===== config.mk =====
export PLATFORM = asap7
export DESIGN_NAME = fm6126_cmd_rx
export DESIGN_NICKNAME = d
export VERILOG_FILES = /design/src/rtl/fm6126_cmd_rx.sv
export SDC_FILE = /design/constraint.sdc
export NUM_CORES = 1
export LEC_CHECK = 0
export BUFFER_PORTS_ARGS = -buffer_cell BUFx3_ASAP7_75t_R
export CAP_MARGIN = 20
export CORE_ASPECT_RATIO = 1.25
export CORE_MARGIN = 1.5
export CORE_UTILIZATION = 58
export CORNER = WC
export CTS_CLUSTER_DIAMETER = 10
export DETAILED_ROUTE_END_ITERATION = 8
export PLACE_DENSITY = 0.85
export SYNTH_ARGS = -nofsm -noshare
export SYNTH_HDL_FRONTEND = slang
export SYNTH_SLANG_ARGS = --single-unit
export TNS_END_PERCENT = 10

===== constraint.sdc =====
# times in ps, capacitances in fF
create_clock -name clk_in -period 448 [get_ports clk_in]
set_input_delay 44.8 -clock clk_in [delete_from_list [all_inputs] [get_ports clk_in]]
set_output_delay 44.8 -clock clk_in [all_outputs]
set_load 5 [all_outputs]

===== src/rtl/fm6126_cmd_rx.sv =====
`default_nettype none
// +--------------------------------------------------------------------------+
// | fm6126_cmd_rx : FM6126 HUB75 config-stream receiver / register decoder    |
// | rev 1.0                                                                   |
// +--------------------------------------------------------------------------+
module fm6126_cmd_rx #(
  parameter int LED_WIDTH  = 64,
  parameter int CHIP_WIDTH = 16,
  parameter int REG1_LATCH = 12,
  parameter int REG2_LATCH = 13,
  parameter int DATA_LATCH = 3
) (
  input  logic                  clk_in,
  input  logic                  reset,
  input  logic                  pixclock_in,
  input  logic                  latch_in,
  input  logic [2:0]            rgb1_in,
  input  logic [2:0]            rgb2_in,
  output logic                  reg_wr_valid,
  output logic [1:0]            reg_wr_sel,
  output logic [CHIP_WIDTH-1:0] reg_wr_data,
  output logic [CHIP_WIDTH-1:0] reg1_q,
  output logic [CHIP_WIDTH-1:0] reg2_q,
  output logic                  cfg_done,
  output logic                  proto_err,
  output logic [2:0]            err_code
);

  localparam int CNT_W = $clog2(2*LED_WIDTH) + 1;
  localparam int IDX_W = $clog2(CHIP_WIDTH);
  localparam logic [CNT_W-1:0] CNT_MAX = CNT_W'(2*LED_WIDTH);
  localparam logic [CNT_W-1:0] CNT_ROW = CNT_W'(LED_WIDTH);
  localparam logic [3:0] L_REG1 = 4'(REG1_LATCH);
  localparam logic [3:0] L_REG2 = 4'(REG2_LATCH);
  localparam logic [3:0] L_DATA = 4'(DATA_LATCH);

  localparam logic [1:0] ST_IDLE   = 2'd0;
  localparam logic [1:0] ST_SHIFT  = 2'd1;
  localparam logic [1:0] ST_LATCH  = 2'd2;
  localparam logic [1:0] ST_COMMIT = 2'd3;

  localparam logic [2:0] E_NONE = 3'd0;
  localparam logic [2:0] E_LCNT = 3'd1;
  localparam logic [2:0] E_ECNT = 3'd2;
  localparam logic [2:0] E_LANE = 3'd3;
  localparam logic [2:0] E_GAP  = 3'd4;

  logic [7:0]            sync1_q, sync1_d, sync2_q, sync2_d;
  logic                  pix_prev_q, pix_prev_d, lat_prev_q, lat_prev_d;
  logic [1:0]            state_q, state_d;
  logic [CNT_W-1:0]      edge_cnt_q, edge_cnt_d;
  logic [3:0]            latch_cnt_q, latch_cnt_d;
  logic [CHIP_WIDTH-1:0] shift_word_q, shift_word_d;
  logic                  reg_wr_valid_q, reg_wr_valid_d;
  logic [1:0]            reg_wr_sel_q, reg_wr_sel_d;
  logic [CHIP_WIDTH-1:0] reg_wr_data_q, reg_wr_data_d;
  logic [CHIP_WIDTH-1:0] reg1_d, reg2_d;
  logic                  seen1_q, seen1_d, seen2_q, seen2_d;
  logic                  cfg_done_q, cfg_done_d;
  logic                  proto_err_q, proto_err_d;
  logic [2:0]            err_code_q, err_code_d;

  logic                  w_pix, w_lat, w_pe, w_lfall;
  logic [2:0]            w_rgb1, w_rgb2;
  logic                  w_commit, w_accept, w_lane_bad, w_gap;
  logic [1:0]            w_sel;
  logic [2:0]            w_evt;
  logic [CNT_W-1:0]      w_base_edge;
  logic [3:0]            w_base_latch;
  logic [CHIP_WIDTH-1:0] w_base_word;
  logic [IDX_W-1:0]      w_idx;

  always_comb begin
    sync1_d    = {pixclock_in, latch_in, rgb2_in, rgb1_in};
    sync2_d    = sync1_q;
    w_pix      = sync2_q[7];
    w_lat      = sync2_q[6];
    w_rgb2     = sync2_q[5:3];
    w_rgb1     = sync2_q[2:0];
    pix_prev_d = w_pix;
    lat_prev_d = w_lat;
    w_pe       = w_pix & ~pix_prev_q;
    w_lfall    = lat_prev_q & ~w_lat;
  end

  always_ff @(posedge clk_in or negedge reset) begin
    if (!reset) state_q <= ST_IDLE;
    else        state_q <= state_d;
  end

  // A pe landing in the COMMIT cycle starts the next burst rather than being dropped.
  always_comb begin
    state_d = state_q;
    if (state_q == ST_COMMIT) begin
      if (w_pe) state_d = w_lat ? ST_LATCH : ST_SHIFT;
      else      state_d = ST_IDLE;
    end else if (w_lfall) begin
      state_d = ST_COMMIT;
    end else if (w_pe) begin
      if (w_lat)                  state_d = ST_LATCH;
      else if (state_q == ST_IDLE) state_d = ST_SHIFT;
    end
  end

  always_comb begin
    w_commit   = (state_q == ST_COMMIT);
    w_sel      = 2'd0;
    if (latch_cnt_q == L_REG1)      w_sel = 2'd1;
    else if (latch_cnt_q == L_REG2) w_sel = 2'd2;
    else if (latch_cnt_q == L_DATA) w_sel = 2'd3;
    w_accept   = w_commit && (edge_cnt_q == CNT_ROW) && (w_sel != 2'd0);
    w_lane_bad = w_pe && !((w_rgb1 == w_rgb2) && ((&w_rgb1) || (w_rgb1 == 3'd0)));
    w_gap      = w_pe && !w_lat && !w_lfall && (state_q == ST_LATCH);
    w_evt      = E_NONE;
    if (w_commit && (edge_cnt_q != CNT_ROW)) w_evt = E_ECNT;
    else if (w_commit && (w_sel == 2'd0))    w_evt = E_LCNT;
    else if (w_lane_bad)                     w_evt = E_LANE;
    else if (w_gap)                          w_evt = E_GAP;
  end

  always_comb begin
    w_base_edge  = w_commit ? '0 : edge_cnt_q;
    w_base_latch = w_commit ? 4'd0 : latch_cnt_q;
    w_base_word  = w_commit ? '0 : shift_word_q;
    w_idx        = w_base_edge[IDX_W-1:0];
    edge_cnt_d   = w_base_edge;
    latch_cnt_d  = w_base_latch;
    shift_word_d = w_base_word;
    if (w_pe) begin
      if (w_base_edge != CNT_MAX) edge_cnt_d = w_base_edge + 1'b1;
      shift_word_d[w_idx] = w_rgb1[0];
      if (w_lat && (w_base_latch != 4'hF)) latch_cnt_d = w_base_latch + 4'd1;
    end

    reg_wr_valid_d = w_accept;
    reg_wr_sel_d   = w_accept ? w_sel : reg_wr_sel_q;
    reg_wr_data_d  = w_accept ? shift_word_q : reg_wr_data_q;
    reg1_d         = (w_accept && w_sel == 2'd1) ? shift_word_q : reg1_q;
    reg2_d         = (w_accept && w_sel == 2'd2) ? shift_word_q : reg2_q;
    seen1_d        = seen1_q | (w_accept && w_sel == 2'd1);
    seen2_d        = seen2_q | (w_accept && w_sel == 2'd2);
    cfg_done_d     = seen1_d & seen2_d;
    proto_err_d    = proto_err_q | (w_evt != E_NONE);
    err_code_d     = (!proto_err_q && w_evt != E_NONE) ? w_evt : err_code_q;
  end

  always_ff @(posedge clk_in or negedge reset) begin
    if (!reset) begin
      sync1_q        <= '0;
      sync2_q        <= '0;
      pix_prev_q     <= 1'b0;
      lat_prev_q     <= 1'b0;
      edge_cnt_q     <= '0;
      latch_cnt_q    <= 4'd0;
      shift_word_q   <= '0;
      reg_wr_valid_q <= 1'b0;
      reg_wr_sel_q   <= 2'd0;
      reg_wr_data_q  <= '0;
      reg1_q         <= '0;
      reg2_q         <= '0;
      seen1_q        <= 1'b0;
      seen2_q        <= 1'b0;
      cfg_done_q     <= 1'b0;
      proto_err_q    <= 1'b0;
      err_code_q     <= 3'd0;
    end else begin
      sync1_q        <= sync1_d;
      sync2_q        <= sync2_d;
      pix_prev_q     <= pix_prev_d;
      lat_prev_q     <= lat_prev_d;
      edge_cnt_q     <= edge_cnt_d;
      latch_cnt_q    <= latch_cnt_d;
      shift_word_q   <= shift_word_d;
      reg_wr_valid_q <= reg_wr_valid_d;
      reg_wr_sel_q   <= reg_wr_sel_d;
      reg_wr_data_q  <= reg_wr_data_d;
      reg1_q         <= reg1_d;
      reg2_q         <= reg2_d;
      seen1_q        <= seen1_d;
      seen2_q        <= seen2_d;
      cfg_done_q     <= cfg_done_d;
      proto_err_q    <= proto_err_d;
      err_code_q     <= err_code_d;
    end
  end

  assign reg_wr_valid = reg_wr_valid_q;
  assign reg_wr_sel   = reg_wr_sel_q;
  assign reg_wr_data  = reg_wr_data_q;
  assign cfg_done     = cfg_done_q;
  assign proto_err    = proto_err_q;
  assign err_code     = err_code_q;

endmodule
`default_nettype wire


==> flow_summary_export.csv, run 1 <==
group,metric,value,unit
run_status,result_of_the_run,"finished clean",
setup_path,cpMostUsedCell,"AND4x2",
detailed_routing,drt_drc_violations_left,0,
setup_path,path_max_fanout,32,
clock_network,clk-insertion-delay-late,99,ps
detailed_routing,routedWlPerCell,1.65,um
sta,timing.fmax,2310,MHz
clock_network,cts.repair.resized,0,
synth,post_synth_main_area_contributors,"DFFASRHQNx1 (57%), OA21x2 (8.8%), NAND2x1 (7.4%), INVx1 (5.1%), AND2x2 (2.4%)",
placed_design,dp.final_hpwl,915,um
final_layout,fillerInstances,580,
synth,synthesis.area_per_instance,0.155,um2
worst_hold_path,hp-start,"pixclock_in",
sta,final.period_utilization,96.6,%
sta,worst_clock_skew,9.62,ps
setup_path,r2r-end,"reg2_q[13]$_DFFE_PN0P_",
clock_network,clk_path_buf_depth,2,
floorplan,ioPinCount,66,
detailed_routing,wl_m2,432,um
synth,top_area_cell_type_share_of_the_netlist_area,57.0,%
floorplan,die_width,12.9,um
sta,drv_slew,0,
setup_path,setup.worst_path.end,"reg2_q[13]$_DFFE_PN0P_",
floorplan,floorplan.die_area,197,um2
sta,layout_min_cycle_time,433,ps
synth,postSynth.asyncResetShare,100,%
detailed_routing,routed-wl-m4,106,um
synth,synth.yosys.warnings,1,
clock_network,cts-buffers-inserted,9,
synth,synth_area_leader,"DFFASRHQNx1",
power,ir_drop,1.97,mV
clock_network,cts_htree_levels,3,
setup_path,crit_start,"edge_cnt_q[3]$_DFF_PN0_",
setup_path,largest_incremental_delay_on_the_critical_path,106,ps
sta,worst_hold_slack,17.7,ps
placed_design,place.port_buffers,65,
synth,synthesis.area,70.5,um2
final_layout,final_util,72.4,%
power,p_total,0.389,mW
floorplan,num_rows,45,
detailed_routing,detail_route.vias_per_cell,6.12,
synth,synth.yosys.seq_area_share,57.0,%
synth,synth_seq_cells,106,
sta,grt_setup_unrepaired,"false",
worst_hold_path,worstHoldPathType,"in -> reg",
sta,setup_slack,15.4,ps
grt,grt_first_pass_wirelength,2010,um
setup_path,required,520,ps
setup_path,timing.reg2reg.setup_slack,15,ps
synth,main_flop_type_after_synthesis,"DFFASRHQNx1",
detailed_routing,route.vias.total,4624,
setup_path,worstSetupStartpointType,"flip-flop",
setup_path,rr_startpoint,"edge_cnt_q[3]$_DFF_PN0_",
clock_network,clock_tree.root_cell,"BUFx4",
sta,tns,0,ps
detailed_routing,antenna_left,0,
final_layout,drive_above_1_share,34.1,%
clock_network,cts.reportedPaths.clkPinSlew,44,ps
placed_design,preCtsSetupSlack,20.2,ps
final_layout,synthToLayoutAreaGrowth,22.6,%
sta,setup_violations,0,
detailed_routing,detailedRoute.firstIterationViolations,90,
setup_path,ff2ff_path_depth,5,
grt,pin_count_of_the_biggest_net_entering_global_routing,44,
sta,worst-slew-pin-transition,247,ps
synth,syn-instance-count,456,
setup_path,critPathArrivalTime,505,ps
setup_path,worst_path_bufs_invs,1,
setup_path,setup.worst_path.end_class,"flip-flop",
power,power_leakage,983,nW
detailed_routing,drt_first_pass_iters,3,
synth,synth.distinct_cells,35,
sta,report.final.hold_viol_count,0,
placed_design,globalplace.congestion,0.548,
setup_path,ws_path_type,"reg -> reg",
grt,grt_util_overall,7.87,%
setup_path,cp_cell_sequence,"AND4x1 -> AND4x2 -> AND4x2 -> BUFx6f -> OA21x2",
run,drv.max_cap_violation_count,0,
grt,grt_pass1_vias,4179,
detailed_routing,route.final.wire_length,1250,um
setup_path,path_depth,5,
final_layout,num_antenna_cells,0,
floorplan,placeableCoreArea,119,um2
clock_network,cts_tree,"built",
setup_path,cp_slowest_cell,"DFFASRHQNx1",
detailed_routing,wl_m3,687,um
floorplan,die_y,15.3,um
clock_network,numClockSinks,106,
setup_path,crit_family,"simple AND/OR/NAND/NOR gates",
grt,grt_remaining_overflow,0,
floorplan,initial_core_util,59.1,%
sta,relSlewSlack,22.9,%
power,power.density,4490,nW/um2
final_layout,design.final.nets,671,
## area by class of cell
type / count / area [um2] / share of cell area [%]
clock buffers: 12 / 1.37 / 1.58
flip-flops and latches: 106 / 40.2 / 46.5
clock inverters: 4 / 0.408 / 0.472
well taps: 90 / 2.62 / 3.03
inverters: 84 / 3.69 / 4.27
multi-input cells: 241 / 24.0 / 27.8
tie cells: 106 / 4.64 / 5.36
repair buffers: 113 / 9.54 / 11.0
## per-stage QoR
stage	instance area (um2)	instances
CTS	86.3	754
finish	86.5	756
detailed placement	82.7	712
floorplan	75.1	561
global route	86.5	756
global placement	82.7	712
## worst reg2reg max path: stages (launching register included)
cell         delay (ps)
DFFASRHQNx1         106
AND4x1               58
AND4x2               71
AND4x2               60
BUFx6f               49
OA21x2               66
## cells in the mapped netlist, types with 5 or more instances
library cell  count
BUFx2            12
BUFx6f            7
DFFASRHQNx1     106
INVx1            83
AND2x2           19
NAND2x1          60
AO32x1            6
AO21x1           10
OAI21x1           5
AND4x1            9
OR2x2             6
OA21x2           61
NOR2x1            9
OR3x1             5
AND3x1           16
AOI21x1          10
## repair_timing
item / 4_1_cts / 5_1_grt
hold buffers: 26 / 1
endpoints found under the setup margin: 0 / 8
endpoints found under the hold margin: 46 / 1
setup buffers: 0 / 1
## cells in the final DEF, fill, tap and decap left out, drive strengths merged, types with 3 or more instances in the layout
cell	synthesis	layout
BUF	24	125
AND2	19	19
AO32	6	6
NAND2	60	60
OA21	61	61
INV	84	88
AND4	11	11
OR4	3	3
AND3	16	16
XNOR2	4	4
DFFASRHQN	106	106
TIEHI	1	106
OR2	6	6
NOR2	9	9
OR3	5	5
AOI21	10	10
AO21	10	10
OAI21	5	5
## power breakdown
group	internal (mW)	total, mW	switching, mW
clock	0.0480	0.120	0.0723
combinational	0.0405	0.0990	0.0578
sequential	0.154	0.169	0.0150
total	0.243	0.389	0.145
## state kept, by name, indices dropped and copies added (netlist names)
name          count
shift_word_q     16
proto_err         1
lat_prev_q        1
pix_prev_q        1
sync1_q           8
seen2_q           1
reg_wr_valid      1
reg2_q           16
reg_wr_sel        2
latch_cnt_q       4
err_code          3
sync2_q           8
edge_cnt_q        8
reg_wr_data      16
seen1_q           1
state_q           2
reg1_q           16
cfg_done          1
## worst min path at each step
stage	end	slack, ps	cells past startpoint
after global placement	sync1_q[5]$_DFF_PN0_	49	1
final	sync1_q[7]$_DFF_PN0_	18	4
after detailed placement	sync1_q[3]$_DFF_PN0_	50	1
after floorplan	cfg_done$_DFF_PN0_	17	0
after global routing	sync1_q[2]$_DFF_PN0_	11	4
after CTS	reg2_q[10]$_DFFE_PN0P_	6	3
## kinds of logic (layout without fill, tap and decap cells)
family	Yosys count	in the layout	synth area share, %
and+or+nand+nor	130	130	16.5
buffers and inverters	108	213	8.87
DFF	106	106	57.0
AOI/OAI and AO/OA	105	105	16.2
xor gates and xnor gates	6	6	1.39
other	1	106	0.0620
## routing by layer
| metal | share of wire (%) | vias up | GRT usage [%] |
|---|---|---|---|
| M7 | 0 | - | 0 |
| M6 | 0 | 0 | 0 |
| M5 | 1.9 | 0 | 1.77 |
| M4 | 8.5 | 38 | 2.18 |
| M3 | 55 | 274 | 17.4 |
| M2 | 35 | 2561 | 16.8 |
| M1 | - | 1751 | - |
No activity file was read; power rests on OpenSTA's default activity.
==> inputs of run 2 (changes only) <==
==> config.mk (replaced) <==
export PLATFORM = asap7
export DESIGN_NAME = fm6126_cmd_rx
export DESIGN_NICKNAME = d
export VERILOG_FILES = /design/src/rtl/fm6126_cmd_rx.sv
export SDC_FILE = /design/constraint.sdc
export NUM_CORES = 1
export LEC_CHECK = 0
export CAP_MARGIN = 20
export CORE_ASPECT_RATIO = 1.25
export CORE_MARGIN = 1.5
export CORE_UTILIZATION = 60
export CORNER = WC
export CTS_CLUSTER_DIAMETER = 10
export DETAILED_ROUTE_END_ITERATION = 8
export DONT_BUFFER_PORTS = 1
export PLACE_DENSITY = 0.82
export SYNTH_ARGS = -nofsm -noshare
export SYNTH_HDL_FRONTEND = slang
export SYNTH_SLANG_ARGS = --single-unit
export TNS_END_PERCENT = 10
==> flow_summary_export.csv, run 2 (synthesis results as in run 1) <==
group,metric,value,unit
run_status,result_of_the_run,"finished clean",
final_layout,mostFrequentLayoutCells,"DFFASRHQNx1 (106), TIEHIx1 (106), INVx1 (83)",
clock_network,clk-insertion-delay-late,97,ps
sta,report.final.hold_viol_count,0,
clock_network,clk_path_buf_depth,2,
clock_network,clock_tree.root_cell,"BUFx4",
floorplan,die_width,12.7,um
final_layout,drive_above_1_share,27.8,%
grt,grt_util_overall,7.81,%
final_layout,finalNonFillerCells,696,
placed_design,place.port_buffers,0,
sta,grt_setup_unrepaired,"false",
run,drv.max_cap_violation_count,0,
setup_path,ff2ff_path_depth,5,
floorplan,floorplan.die_area,192,um2
clock_network,cts.reportedPaths.clkPinSlew,46,ps
setup_path,path_max_fanout,32,
clock_network,post_cts_setup_buffer_count,0,
setup_path,critPathArrivalTime,500,ps
floorplan,num_rows,44,
power,ir_drop,2.12,mV
floorplan,ioPinCount,66,
setup_path,required,518,ps
worst_hold_path,worstHoldPathType,"in -> async",
clock_network,numClockSinks,106,
grt,grt_pass1_vias,4030,
final_layout,synthToLayoutAreaGrowth,15.5,%
placed_design,dp.final_hpwl,857,um
sta,final.period_utilization,95.9,%
floorplan,placeableCoreArea,115,um2
detailed_routing,routedWlPerCell,1.71,um
detailed_routing,drt_first_pass_iters,3,
detailed_routing,route.vias.total,4416,
floorplan,initial_core_util,61.4,%
sta,layout_min_cycle_time,429,ps
placed_design,place_inst,644,
placed_design,globalplace.congestion,0.557,
setup_path,setup.worst_path.end_class,"flip-flop",
final_layout,design.final.nets,613,
floorplan,die_y,15.1,um
power,power_leakage,799,nW
grt,pin_count_of_the_biggest_net_entering_global_routing,95,
sta,worst_clock_skew,7.25,ps
sta,worst-slew-pin-transition,230,ps
grt,grt_remaining_overflow,0,
detailed_routing,detail_route.vias_per_cell,6.34,
detailed_routing,drt_drc_violations_left,0,
sta,tns,0,ps
clock_network,cts_tree,"built",
grt,grt_first_pass_wirelength,1970,um
power,power.density,4870,nW/um2
setup_path,ws_path_type,"reg -> reg",
detailed_routing,detailedRoute.firstIterationViolations,124,
sta,timing.fmax,2330,MHz
detailed_routing,route.final.wire_length,1190,um
setup_path,worstSetupStartpointType,"flip-flop",
clock_network,cts-buffers-inserted,9,
detailed_routing,antenna_left,0,
sta,drv_slew,0,
clock_network,cts_htree_levels,3,
sta,setup_violations,0,
final_layout,num_antenna_cells,0,
sta,relSlewSlack,28.2,%
-- run 2: per-layer routing --
layer  wire (um)  global-route usage, %  part of all wire, %
M6             0                      0                    0
M3           638                   16.7                   54
M5            43                   2.25                  3.6
M2           397                   16.7                   33
M4           112                   2.31                  9.4
M7             0                      0                    0
-- run 2: worst max-delay path, stage by stage (launching register included) --
cell and delay, ps:
DFFASRHQNx1 104, AND4x1 58, AND4x2 71, AND4x2 61, BUFx6f 53, OA21x2 47
-- run 2: what timing repair did --
item	4_1_cts	5_1_grt
endpoints found under the setup margin	0	1
hold buffers	36	0
endpoints found under the hold margin	114	0
-- run 2: final cells by class --
class	instances	area, um2
repair buffers	55	4.34
inverters	84	3.69
clock buffers	13	1.71
fillers	554	33.3
well taps	88	2.57
multi-input cells	241	24.0
flip-flops and latches	106	40.2
tie cells	106	4.64
clock inverters	3	0.321
-- run 2: worst paths after layout --
kind	from	end	slack (ps)
setup / recovery	edge_cnt_q[3]$_DFF_PN0_	reg2_q[12]$_DFFE_PN0P_	19
hold / removal	reset	reg1_q[9]$_DFFE_PN0P_	0.5
setup reg to reg	edge_cnt_q[3]$_DFF_PN0_	reg2_q[12]$_DFFE_PN0P_	19
hold reg to reg	sync1_q[5]$_DFF_PN0_	sync2_q[5]$_DFF_PN0_	67
max in group asynchronous	reset	reg_wr_data[11]$_DFFE_PN0P_	317
min in group clk_in	rgb1_in[2]	sync1_q[2]$_DFF_PN0_	19
-- run 2: power breakdown --
part	total [mW]	switching (mW)	internal, mW
Combinational	0.0963	0.0567	0.0390
Sequential	0.170	0.0151	0.154
Clock	0.131	0.0710	0.0600
Total	0.397	0.143	0.253
-- run 2: through the flow --
stage                     power (mW)  hold WS, ps  instance area, um2  util, %  setup slack (ps)
after floorplan                0.248         16.6                75.1        -              24.7
after global placement         0.260         19.9                76.7     66.8              24.7
after detailed placement       0.261         19.6                76.7     66.8              24.3
after CTS                      0.397         14.6                81.5     70.9              15.8
after global routing           0.411         3.24                81.5     71.0              6.81
final                          0.397        0.484                81.5     71.0              18.6
==> inputs of run 3 (changes only) <==
--- a/config.mk
+++ b/config.mk
@@ -5,15 +5,15 @@
 export SDC_FILE = /design/constraint.sdc
 export NUM_CORES = 1
 export LEC_CHECK = 0
+export ABC_AREA = 1
 export CAP_MARGIN = 20
 export CORE_ASPECT_RATIO = 1.25
 export CORE_MARGIN = 1.5
-export CORE_UTILIZATION = 60
+export CORE_UTILIZATION = 45
 export CORNER = WC
-export CTS_CLUSTER_DIAMETER = 10
 export DETAILED_ROUTE_END_ITERATION = 8
 export DONT_BUFFER_PORTS = 1
-export PLACE_DENSITY = 0.82
+export PLACE_DENSITY = 0.66
 export SYNTH_ARGS = -nofsm -noshare
 export SYNTH_HDL_FRONTEND = slang
 export SYNTH_SLANG_ARGS = --single-unit
==> flow_summary_export.csv, run 3 <==
group,metric,value,unit
placed_design,place.port_buffers,0,
floorplan,die_width,14.4,um
setup_path,path_max_fanout,15,
detailed_routing,drt_drc_violations_left,0,
detailed_routing,route.final.wire_length,1210,um
sta,final.period_utilization,93.1,%
floorplan,die_y,17.3,um
synth,main_flop_type_after_synthesis,"DFFASRHQNx1",
clock_network,clk_path_buf_depth,2,
synth,post-synth-top-count-cell,"DFFASRHQNx1",
sta,grt_setup_unrepaired,"false",
detailed_routing,antenna_left,0,
synth,post_synth_main_area_contributors,"DFFASRHQNx1 (55%), OAI21x1 (9.7%), NAND2x1 (8.7%), INVx1 (4.8%), NOR2x1 (4.7%)",
clock_network,cts_htree_levels,3,
power,power.density,4820,nW/um2
synth,postSynth.asyncResetShare,100,%
sta,worst_hold_slack,13.0,ps
final_layout,synthToLayoutAreaGrowth,15.4,%
setup_path,largest_incremental_delay_on_the_critical_path,118,ps
placed_design,globalplace.congestion,0.536,
setup_path,cp_cell_sequence,"NOR2x2 -> BUFx6f -> NOR2x1 -> AND3x1 -> NAND2x1 -> OAI21x1 -> OA21x2",
sta,worst_clock_skew,7.77,ps
sta,worst-slew-pin-transition,233,ps
sta,tns,0,ps
sta,relSlewSlack,27.3,%
clock_network,cts_tree,"built",
clock_network,clock_tree.root_cell,"BUFx4",
synth,synth_commonest_cells,"DFFASRHQNx1 (106), INVx1 (80), NAND2x1 (73)",
final_layout,design_area,84.6,um2
floorplan,num_rows,52,
clock_network,hold_buffers,36,
synth,synth.yosys.seq_area_share,54.8,%
detailed_routing,routed-wl-m4,81,um
detailed_routing,detailedRoute.firstIterationViolations,93,
setup_path,worst_path_bufs_invs,1,
synth,synthesis.area,73.3,um2
sta,drv_slew,0,
placed_design,dp.final_hpwl,869,um
floorplan,placeableCoreArea,160,um2
grt,grt_pass1_vias,4021,
detailed_routing,route.vias.total,4287,
detailed_routing,wl_m2,452,um
power,power_leakage,809,nW
worst_hold_path,worstHoldPathType,"in -> async",
power,p_total,0.407,mW
final_layout,drive_above_1_share,18.6,%
sta,timing.fmax,2400,MHz
final_layout,design.final.nets,634,
run,drv.max_cap_violation_count,0,
power,ir_drop,1.58,mV
clock_network,clk-insertion-delay-late,96,ps
final_layout,final_util,52.9,%
grt,grt_util_overall,6.21,%
placed_design,postPlaceCellArea,80.4,um2
run_status,result_of_the_run,"finished clean",
setup_path,ws_path_type,"reg -> reg",
sta,report.final.hold_viol_count,0,
setup_path,critPathArrivalTime,487,ps
setup_path,rr_startpoint,"state_q[1]$_DFFE_PN0P_",
setup_path,worstSetupStartpointType,"flip-flop",
final_layout,mostFrequentLayoutCells,"DFFASRHQNx1 (106), TIEHIx1 (106), INVx1 (80)",
floorplan,initial_core_util,45.8,%
grt,grt_first_pass_wirelength,2010,um
grt,pin_count_of_the_biggest_net_entering_global_routing,107,
setup_path,crit_start,"state_q[1]$_DFFE_PN0P_",
setup_path,crit_family,"simple AND/OR/NAND/NOR gates",
synth,synth.yosys.warnings,1,
clock_network,cts-buffers-inserted,9,
setup_path,setup.worst_path.end_class,"flip-flop",
sta,layout_min_cycle_time,417,ps
synth,synth_area_leader,"DFFASRHQNx1",
clock_network,numClockSinks,106,
synth,synth_seq_cells,106,
floorplan,ioPinCount,66,
setup_path,required,518,ps
setup_path,cp_slowest_cell,"DFFASRHQNx1",
clock_network,cts.reportedPaths.clkPinSlew,42,ps
synth,syn-instance-count,471,
detailed_routing,drt_first_pass_iters,4,
synth,synth.distinct_cells,35,
clock_network,post_cts_setup_buffer_count,0,
detailed_routing,wl_m3,635,um
synth,top_area_cell_type_share_of_the_netlist_area,54.8,%
grt,grt_remaining_overflow,0,
sta,setup_violations,0,
floorplan,floorplan.die_area,249,um2
synth,synthesis.area_per_instance,0.156,um2
final_layout,num_antenna_cells,0,
detailed_routing,routedWlPerCell,1.66,um
detailed_routing,detail_route.vias_per_cell,5.86,
[run 3: cell type report]
| cell class | count | area [um2] |
|---|---|---|
| Clock buffer | 13 | 1.31 |
| Clock inverter | 2 | 0.160 |
| Tap cell | 104 | 3.03 |
| Inverter | 85 | 3.82 |
| Fill cell | 825 | 75.4 |
| Multi-Input combinational cell | 266 | 27.4 |
| Tie cell | 106 | 4.64 |
| Timing Repair Buffer | 50 | 4.05 |
| Sequential cell | 106 | 40.2 |
[run 3: where the power goes]
group	switching, mW	total [mW]	internal (mW)
registers	0.0225	0.183	0.160
clock network	0.0661	0.107	0.0410
logic	0.0718	0.117	0.0450
total	0.160	0.407	0.246
[run 3: path summary, 6_finish.rpt]
| path | slack [ps] | cells past startpoint | end |
|---|---|---|---|
| max | 31 | 7 | shift_word_q[5]$_DFF_PN0_ |
| min | 13 | 3 | reg_wr_valid$_DFF_PN0_ |
| max reg2reg | 31 | 7 | shift_word_q[5]$_DFF_PN0_ |
| min reg2reg | 67 | 1 | sync2_q[3]$_DFF_PN0_ |
| max in group asynchronous | 333 | 4 | reg_wr_data[10]$_DFFE_PN0P_ |
| min in group clk_in | 21 | 4 | sync1_q[4]$_DFF_PN0_ |
[run 3: worst reg2reg max path, delay by kind of cell, from the launching register on]
| family | cells | stage delay [ps] |
|---|---|---|
| buf+inv | 1 | 53 |
| simple gates | 4 | 171 |
| flops | 1 | 118 |
| compound gates | 2 | 51 |
[run 3: cells by family (layout without fill, tap and decap cells)]
group / Yosys count / count (layout) / synth area share [%]
AO/OA/AOI/OAI: 99 / 99 / 14.9
XOR/XNOR: 8 / 8 / 1.79
buffers and inverters: 98 / 150 / 7.74
other: 1 / 106 / 0.0597
flip-flops: 106 / 106 / 54.8
AND/OR/NAND/NOR: 159 / 159 / 20.7
[run 3: stage by stage]
step	std cells	setup slack, ps
2_1_floorplan	576	48.6
3_3_place_gp	681	39.8
3_5_place_dp	681	35.5
4_1_cts	732	30.2
5_1_grt	732	11.0
6_report	732	30.9
[run 3: layer usage]
layer | GRT usage, % | share of wire, %
M5 | 2.21 | 3.5
M3 | 12.8 | 52
M4 | 1.70 | 6.7
M6 | 0 | 0
M7 | 0 | 0
M2 | 13.6 | 37
